$ cat src/rtl/mem_port_arbiter.sv
// Shares the single processor-to-memory port between the I-cache fetch side
// and the D-cache load/store side. It locks the grant across rejections,
// tracks owners of accepted load tags and steers returning data to the owner.
module mem_port_arbiter #(
    parameter int unsigned XLEN       = 32,
    parameter int unsigned TAG_W      = 4,
    parameter int unsigned STARVE_MAX = 4
) (
    input  logic             clock,
    input  logic             reset,
    input  logic [1:0]       ic_cmd,
    input  logic [XLEN-1:0]  ic_addr,
    output logic             ic_gnt,
    output logic [TAG_W-1:0] ic_acc_tag,
    output logic             ic_rsp_valid,
    input  logic [1:0]       dc_cmd,
    input  logic [XLEN-1:0]  dc_addr,
    input  logic [63:0]      dc_wdata,
    output logic             dc_gnt,
    output logic [TAG_W-1:0] dc_acc_tag,
    output logic             dc_rsp_valid,
    output logic [63:0]      rsp_data,
    output logic [TAG_W-1:0] rsp_tag,
    output logic [1:0]       proc2mem_command,
    output logic [XLEN-1:0]  proc2mem_addr,
    output logic [63:0]      proc2mem_data,
    input  logic [TAG_W-1:0] mem2proc_response,
    input  logic [63:0]      mem2proc_data,
    input  logic [TAG_W-1:0] mem2proc_tag,
    output logic             spurious_tag
);

    localparam int unsigned NTAGS = 1 << TAG_W;
    localparam int unsigned CNT_W = $clog2(STARVE_MAX + 1);

    localparam logic [1:0] CMD_NONE  = 2'd0;
    localparam logic [1:0] CMD_LOAD  = 2'd1;
    localparam logic [1:0] CMD_STORE = 2'd2;

    localparam logic OWN_I = 1'b0;
    localparam logic OWN_D = 1'b1;

    logic             r_lock;
    logic             r_lock_owner;
    logic [CNT_W-1:0] r_starve;
    logic [NTAGS-1:0] r_tbl_vld;
    logic [NTAGS-1:0] r_tbl_own;
    logic             r_spurious;

    logic w_ic_req;
    logic w_dc_req;
    logic w_starved;
    logic w_gnt_i;
    logic w_gnt_d;
    logic w_accept;
    logic w_ret_hit;

    // An I-side STORE is illegal and counts as no request
    assign w_ic_req  = (ic_cmd == CMD_LOAD);
    assign w_dc_req  = (dc_cmd == CMD_LOAD) || (dc_cmd == CMD_STORE);
    assign w_starved = (r_starve == CNT_W'(STARVE_MAX));

    // Grant selection: live lock first, then starvation override, then D over I
    always_comb begin
        w_gnt_i = 1'b0;
        w_gnt_d = 1'b0;
        if (reset) begin
            if (r_lock && (r_lock_owner == OWN_I) && w_ic_req) begin
                w_gnt_i = 1'b1;
            end else if (r_lock && (r_lock_owner == OWN_D) && w_dc_req) begin
                w_gnt_d = 1'b1;
            end else if (w_starved && w_ic_req) begin
                w_gnt_i = 1'b1;
            end else if (w_dc_req) begin
                w_gnt_d = 1'b1;
            end else if (w_ic_req) begin
                w_gnt_i = 1'b1;
            end
        end
    end

    // Zero-latency mux of the granted side onto the memory port
    always_comb begin
        proc2mem_command = CMD_NONE;
        proc2mem_addr    = '0;
        proc2mem_data    = '0;
        if (w_gnt_d) begin
            proc2mem_command = dc_cmd;
            proc2mem_addr    = dc_addr;
            proc2mem_data    = dc_wdata;
        end else if (w_gnt_i) begin
            proc2mem_command = CMD_LOAD;
            proc2mem_addr    = ic_addr;
        end
    end

    assign w_accept   = (w_gnt_i || w_gnt_d) && (mem2proc_response != '0);
    assign ic_gnt     = w_gnt_i;
    assign dc_gnt     = w_gnt_d;
    assign ic_acc_tag = (w_gnt_i && w_accept) ? mem2proc_response : '0;
    assign dc_acc_tag = (w_gnt_d && w_accept) ? mem2proc_response : '0;

    // Return steering from the owner table
    assign w_ret_hit    = reset && (mem2proc_tag != '0) && r_tbl_vld[mem2proc_tag];
    assign ic_rsp_valid = w_ret_hit && (r_tbl_own[mem2proc_tag] == OWN_I);
    assign dc_rsp_valid = w_ret_hit && (r_tbl_own[mem2proc_tag] == OWN_D);
    assign rsp_data     = mem2proc_data;
    assign rsp_tag      = mem2proc_tag;
    assign spurious_tag = r_spurious && reset;

    // Lock, starvation counter, owner table and sticky spurious flag
    always_ff @(posedge clock) begin
        if (!reset) begin
            r_lock       <= 1'b0;
            r_lock_owner <= OWN_I;
            r_starve     <= '0;
            r_tbl_vld    <= '0;
            r_tbl_own    <= '0;
            r_spurious   <= 1'b0;
        end else begin
            r_lock <= (w_gnt_i || w_gnt_d) && (mem2proc_response == '0);
            if (w_gnt_d) begin
                r_lock_owner <= OWN_D;
            end else if (w_gnt_i) begin
                r_lock_owner <= OWN_I;
            end

            if (w_gnt_i && w_accept) begin
                r_starve <= '0;
            end else if (w_ic_req && !w_gnt_i && !w_starved) begin
                r_starve <= r_starve + CNT_W'(1);
            end

            // Return clears first so a same-tag acceptance below overrides it
            if (mem2proc_tag != '0) begin
                if (r_tbl_vld[mem2proc_tag]) begin
                    r_tbl_vld[mem2proc_tag] <= 1'b0;
                end else begin
                    r_spurious <= 1'b1;
                end
            end
            if (w_accept && (proc2mem_command == CMD_LOAD)) begin
                r_tbl_vld[mem2proc_response] <= 1'b1;
                r_tbl_own[mem2proc_response] <= w_gnt_d;
            end
        end
    end

endmodule

$ cat config.mk
export PLATFORM = ihp-sg13g2
export DESIGN_NAME = mem_port_arbiter
export DESIGN_NICKNAME = d
export VERILOG_FILES = /design/src/rtl/mem_port_arbiter.sv
export SDC_FILE = /design/constraint.sdc
export NUM_CORES = 1
export LEC_CHECK = 0
export BUFFER_PORTS_ARGS = -buffer_cell sg13g2_buf_1
export CORE_MARGIN = 25
export CORE_UTILIZATION = 34
export CTS_CLUSTER_DIAMETER = 40
export DETAILED_ROUTE_END_ITERATION = 7
export HOLD_SLACK_MARGIN = 0.05
export PLACE_DENSITY = 0.79
export SYNTH_ARGS = -nofsm -noshare
export SYNTH_HDL_FRONTEND = slang
export SYNTH_SLANG_ARGS = --single-unit
export TNS_END_PERCENT = 50
$ cat constraint.sdc
create_clock -name clock -period 1.3 [get_ports clock]
set_clock_uncertainty 0.1 [all_clocks]
set_input_delay 0.065 -clock clock [delete_from_list [all_inputs] [get_ports clock]]
set_output_delay 0.065 -clock clock [all_outputs]
set_load 0.01 [all_outputs]
==> results.ini, run 1 <==
[power_and_ir_drop]
leakagePower_nw=480
powerDensity_nw_per_um2=315
vdd_drop_max_mv=6.67

[detailed_routing]
drt_iter0_drc=388
route.metal4.wl_mm=2.15
drtAntennaViolNets=0
metal2_length_mm=15.2
drc=0
vias_per_cell=5.52
vias=4412
wl_per_cell_um=37.9
drt-total-wl_mm=30.3
wl_metal3_mm=12.9
firstDrtPassIters=4

[timing]
period_needed_ns=1.52
finalWorstSetupSlack_ns=-0.216
drv_fanout=0
hold_violations=0
rsz0062_at_grt=true
setup_tns_ns=-17.92
max_freq_mhz=660
setup_viol=141
slew_headroom_pct=90.9
worst_pin_slew_ns=0.228
slew_viol_final=0
fin_crit_sh_pct=117
whs_ns=0.0774

[die]
io_pins=385
dieArea_um2=31800
fp.dieH_um=178
core_um2=15900
die_w_um=178
initial_utilization_pct=35.2
tap_cells=0
rows=33

[outcome]
outcome=complete, but fails checks
violations=negative setup slack

[logic_synthesis]
seq_area_frac_synth_pct=31.5
synth_cell_type_count=30
syn_inst=433
synth-main-ff-cell=dfrbpq_1
synth_area_per_cell_um2=12.9
ys_ff_latch=36
syn_area_um2=5600
synth_warnings=1

[hold_path]
hp-start=reset
whs_endpoint=r_spurious$_SDFFE_PN0P_
hold_depth=4
hp-class=in -> reg

[finish]
fin_nets=1002
drive_above_1_share_pct=20.6
area_growth_pct=74.9
final.fill_count=829
postLayoutCoreUtil_pct=61.5

[clock_network]
cts_tree=done
cts.sinks=36
clock_path_buffers=2
cts_root_buf=buf_4
cts_buffers=9
h-tree-depth=3
insertion_delay_ns=0.23
clk_pin_slew_ns=0.04

[place]
place.gp.congestion=0.600
portBuffers=256
dpl.hpwl_mm=18.9

[worst_setup_path]
worstPathRequired_ns=1.13
worst_setup_path_end_kind=output port
r2r_setup_slack_ns=-0.19
worstPathArrival_ns=1.35
cp_slowest_stage_delay_ns=0.18
crit_path_max_fanout=8
cpMaxStageDelayCell=dfrbpq_1
crit_path_start_kind=register
path_class=reg -> out
rr_worst_depth=9
r2r_start=r_starve[2]$_SDFFE_PP0P_
r2r_end=r_tbl_vld[6]$_SDFF_PN0_
path_buf_inv=5
path_delay_family=buffers and inverters
crit_path_frequent_cell=buf_2
path_cells=nor2b_2 -> buf_2 -> a21o_1 -> a21oi_2 -> buf_8 -> buf_4 -> a22oi_1 -> inv_1 -> buf_2

[grt]
antenna_found_initial=1
grt_pass1_vias=4375
overflow=0
grtUsageTotal_pct=12.2
grt_pass1_wl_mm=39.6
grt_max_degree=9

[run]
drv_cap=0

cells in the final DEF (no fill, tap or decap), drive strengths merged, types with 6 or more instances in the layout:
cell type,n
nand2,10
a22oi,35
tiehi,36
dfrbpq,36
nand2b,8
inv,46
mux2,19
o21ai,20
nor2,21
mux4,6
a21oi,21
and2,83
buf,354
nand3,12
dlygate4sd3,65
nor2b,7
tightest hold or removal path: cells and delay by family:
family / cells / cell delay, ns
AOI/OAI and AO/OA: 1 / 0.05
buffers and inverters: 2 / 0.20
and+or+nand+nor: 1 / 0.06
area by class of cell:
type | count | area [um2] | area share (%)
antenna | 1 | 5.44 | 0.0556
inverter | 42 | 238 | 2.43
multi-input combinational | 261 | 2810 | 28.7
clock buffer | 9 | 131 | 1.33
clock inverter | 4 | 21.8 | 0.222
tie | 36 | 261 | 2.67
sequential | 36 | 1770 | 18.1
timing repair buffer | 410 | 4560 | 46.5
routing by layer:
metal	global-route usage, %	part of all wire (%)
Metal2	29.5	50
Metal3	18.7	42
Metal4	1.91	7.1
Metal5	0	0.19
synth_stat cells (4+ instances only):
| master | count | area share (%) |
|---|---|---|
| buf_8 | 6 | 2.5 |
| nor2_1 | 20 | 2.6 |
| inv_1 | 41 | 4.0 |
| buf_1 | 80 | 10 |
| and2_1 | 83 | 13 |
| nand2_1 | 10 | 1.3 |
| a22oi_1 | 35 | 6.8 |
| a21oi_1 | 20 | 3.2 |
| nor2b_1 | 5 | 0.81 |
| buf_4 | 4 | 1.0 |
| nand4_1 | 4 | 0.78 |
| mux2_1 | 19 | 6.2 |
| nand3_1 | 12 | 1.9 |
| a21o_1 | 4 | 0.91 |
| dfrbpq_1 | 36 | 31 |
| mux4_1 | 6 | 4.1 |
| o21ai_1 | 20 | 3.2 |
| nand2b_1 | 8 | 1.3 |
logic make-up after synthesis:
kind of cell,share of synthesized area [%]
AO/OA/AOI/OAI,15.2
flip-flops,31.5
AND/OR/NAND/NOR,23.8
XOR/XNOR,0.518
multiplexers,10.2
buffers and inverters,18.6
other,0.130
how the worst max path moves through the flow:
stage                                   from                        end  cells past startpoint
finish              r_starve[2]$_SDFFE_PP0P_           proc2mem_addr[6]                      9
global route        r_starve[2]$_SDFFE_PP0P_           proc2mem_addr[6]                      9
detailed placement         r_lock$_SDFF_PN0_    r_tbl_vld[6]$_SDFF_PN0_                      8
global placement           r_lock$_SDFF_PN0_   r_tbl_vld[11]$_SDFF_PN0_                      8
CTS                 r_starve[2]$_SDFFE_PP0P_          proc2mem_data[33]                     10
floorplan           r_starve[2]$_SDFFE_PP0P_  r_tbl_own[1]$_SDFFE_PN0P_                      7
flip-flops by register name (all words and copies together), names as in the netlist:
name,cells
r_tbl_own,15
r_tbl_vld,15
r_starve,3
r_lock,1
r_lock_owner,1
r_spurious,1
where the power goes:
group	internal, mW	switching (mW)
sequential	1.51	0.00518
combinational	0.565	0.467
clock	0.263	0.268
timing repair:
| item | in CTS | in global routing |
|---|---|---|
| pin swaps | 39 | 51 |
| endpoints found under the hold margin | 66 | 0 |
| hold buffers | 65 | 0 |
| setup buffers | 9 | 15 |
| gates resized for setup | 124 | 53 |
| setup endpoints to repair | 138 | 140 |
stage by stage:
stage	setup WS [ns]	total power, mW	instances	instance area (um2)
after floorplan	0.0878	1.91	468	5860
after global placement	-0.0912	2.14	698	7510
after detailed placement	-0.144	2.15	699	7520
after CTS	-0.189	2.95	786	9280
after global routing	-0.298	3.20	799	9800
final	-0.216	3.08	799	9800
Power figures use the tool's default switching activity.
==> run 2, diff against run 1 <==
--- a/config.mk
+++ b/config.mk
@@ -7,5 +7,5 @@
 export LEC_CHECK = 0
 export BUFFER_PORTS_ARGS = -buffer_cell sg13g2_buf_1
-export CORE_MARGIN = 25
+export CORE_MARGIN = 22
 export CORE_UTILIZATION = 34
 export CTS_CLUSTER_DIAMETER = 40
--- a/constraint.sdc
+++ b/constraint.sdc
@@ -3,3 +3,3 @@
 set_input_delay 0.065 -clock clock [delete_from_list [all_inputs] [get_ports clock]]
 set_output_delay 0.065 -clock clock [all_outputs]
-set_load 0.01 [all_outputs]
+set_load 0.05 [all_outputs]
==> run 2 against run 1 <==
The flow still finishes with violations (negative setup slack); design area grew 17%; count of clock-buffer cells in the layout did not move; largest cell class unchanged; utilization increased by 10 points; register-to-register slack got worse by 0.12 ns; final cell count grew 2.0%; largest power group is now combinational logic.
==> results.ini, run 2 (same netlist as run 1, synthesis figures left out) <==
[timing]
hold_violations=0  ; unchanged
rsz0062_at_grt=true  ; unchanged
whs_ns=0.0982  ; was 0.0774 ns
setup_tns_ns=-34.03  ; was -17.92 ns
max_freq_mhz=602  ; was 660 MHz
fin_crit_sh_pct=128  ; was 117%
slew_headroom_pct=88.8  ; was 90.9%
finalWorstSetupSlack_ns=-0.360  ; was -0.216 ns
period_needed_ns=1.66  ; was 1.52 ns
worst_pin_slew_ns=0.282  ; was 0.228 ns
slew_viol_final=0  ; unchanged
setup_viol=141  ; unchanged
drv_fanout=0  ; unchanged

[power_and_ir_drop]
leakagePower_nw=454  ; was 480 nW
vdd_drop_max_mv=8.16  ; was 6.67 mV
powerDensity_nw_per_um2=330  ; was 315 nW/um2

[place]
pre_cts_slack_ns=-0.0382  ; was -0.144 ns
dpl.hpwl_mm=20.4  ; was 18.9 mm
place_inst=704  ; was 699
portBuffers=256  ; unchanged
place.gp.congestion=0.703  ; was 0.600

[worst_setup_path]
worstPathRequired_ns=1.13  ; about the same
r2r_start=r_starve[2]$_SDFFE_PP0P_  ; unchanged
crit_path_start_kind=register  ; unchanged
worstPathArrival_ns=1.49  ; was 1.35 ns
startpoint=r_starve[2]$_SDFFE_PP0P_  ; unchanged
worst_setup_path_end_kind=output port  ; unchanged
crit_path_max_fanout=8  ; unchanged
r2r_setup_slack_ns=-0.31  ; was -0.19 ns
path_class=reg -> out  ; unchanged

[die]
dieArea_um2=29700  ; was 31800 um2
core_um2=16000  ; was 15900 um2
rows=33  ; unchanged
initial_utilization_pct=35.0  ; was 35.2%
io_pins=385  ; unchanged
fp.dieH_um=172  ; was 178 um
tap_cells=0  ; unchanged
die_w_um=172  ; was 178 um

[finish]
diodes=0  ; was 1
final_common_cell=buf_1  ; unchanged
area_growth_pct=104  ; was 74.9%
fin_nets=1019  ; was 1002
drive_above_1_share_pct=25.2  ; was 20.6%
regArea_um2=1770  ; unchanged
top_regs=r_tbl_own: 15 flops, r_tbl_vld: 15 flops, r_starve: 3 flops  ; unchanged
final.fill_count=648  ; was 829
postLayoutCoreUtil_pct=71.5  ; was 61.5%
multiInputGateArea_um2=2840  ; was 2810 um2
instances_no_fill=815  ; was 799
layout_common_cells=buf_1, buf_8, and2_1, dlygate4sd3_1, inv_1  ; was buf_1, buf_2, and2_1

[grt]
grt_max_degree=9  ; unchanged
grtUsageTotal_pct=14.0  ; was 12.2%
grt_pass1_wl_mm=43.1  ; was 39.6 mm
grt_pass1_vias=4777  ; was 4375
overflow=0  ; unchanged
antenna_found_initial=0  ; was 1

[run]
drv_cap=0  ; unchanged

[clock_network]
h-tree-depth=3  ; unchanged
cts_root_buf=buf_4  ; unchanged
clk_pin_slew_ns=0.04  ; about the same
insertion_delay_ns=0.22  ; was 0.23 ns
cts.sinks=36  ; unchanged
cts_tree=done  ; unchanged
clock_path_buffers=2  ; unchanged
cts_buffers=9  ; unchanged

[detailed_routing]
drt_iter0_drc=451  ; was 388
firstDrtPassIters=4  ; unchanged
vias=4712  ; was 4412
drt-total-wl_mm=32.9  ; was 30.3 mm
wl_per_cell_um=40.4  ; was 37.9 um
vias_per_cell=5.78  ; was 5.52
drc=0  ; unchanged
metal2_length_mm=16.5  ; was 15.2 mm
route.metal4.wl_mm=2.63  ; was 2.15 mm
wl_metal3_mm=13.8  ; was 12.9 mm
drtAntennaViolNets=0  ; unchanged

[hold_path]
hp-start=mem2proc_response[2]  ; was reset
hp-class=in -> reg  ; unchanged

[outcome]
outcome=complete, but fails checks  ; unchanged
violations=negative setup slack  ; unchanged

[run 2: cell types whose count changed in the layout (fill, tap and decap cells not counted), sizes merged]
cell and delta:
buf +17, antennanp -1
[run 2: metrics by stage]
step / total power [mW] / area [um2]
final: 3.78 / 11400
after global routing: 3.89 / 11400
after CTS: 3.66 / 11100
after detailed placement: 2.76 / 9350
after global placement: 2.74 / 9350
after floorplan: 2.33 / 5860
[run 2: final timing paths]
check	endpoint	cells past startpoint
hold reg to reg	r_spurious$_SDFFE_PN0P_	2
hold / removal	r_lock$_SDFF_PN0_	4
setup reg to reg	r_lock_owner$_SDFFE_PN0P_	15
setup / recovery	proc2mem_addr[7]	10
[run 2: cell type report]
type / count / area share (%)
Tie cell: 36 / 2.29
Multi-Input combinational cell: 261 / 24.9
Inverter: 42 / 2.14
Clock buffer: 9 / 1.14
Timing Repair Buffer: 427 / 53.9
Sequential cell: 36 / 15.5
Clock inverter: 4 / 0.191
[run 2: worst max-delay path, cell delays in order (launching register included)]
cell and delay [ns]:
dfrbpq_2 0.19, nor2b_2 0.15, buf_1 0.12, a21o_1 0.13, a21oi_2 0.08, buf_8 0.11
buf_16 0.08, buf_16 0.07, a22oi_1 0.13, inv_1 0.09, buf_8 0.11
[run 2: timing repair]
item | in CTS | in global routing
resized for setup | 54 | 54
setup buffers | 25 | 13
endpoints found under the setup margin | 134 | 141
hold buffers | 65 | 0
hold endpoints to repair | 66 | 0
pin swaps | 53 | 26
[run 2: power by group]
part / switching, mW / total, mW / internal (mW)
logic: 0.950 / 1.74 / 0.789
registers: 0.00676 / 1.52 / 1.51
clock network: 0.252 / 0.515 / 0.262
[run 2: routing by layer]
metal	vias up	part of all wire [%]	GRT usage, %
Metal5	-	0.12	0
Metal4	11	8.0	1.82
Metal3	303	42	21.5
Metal2	2265	50	34.5
Metal1	2133	-	-
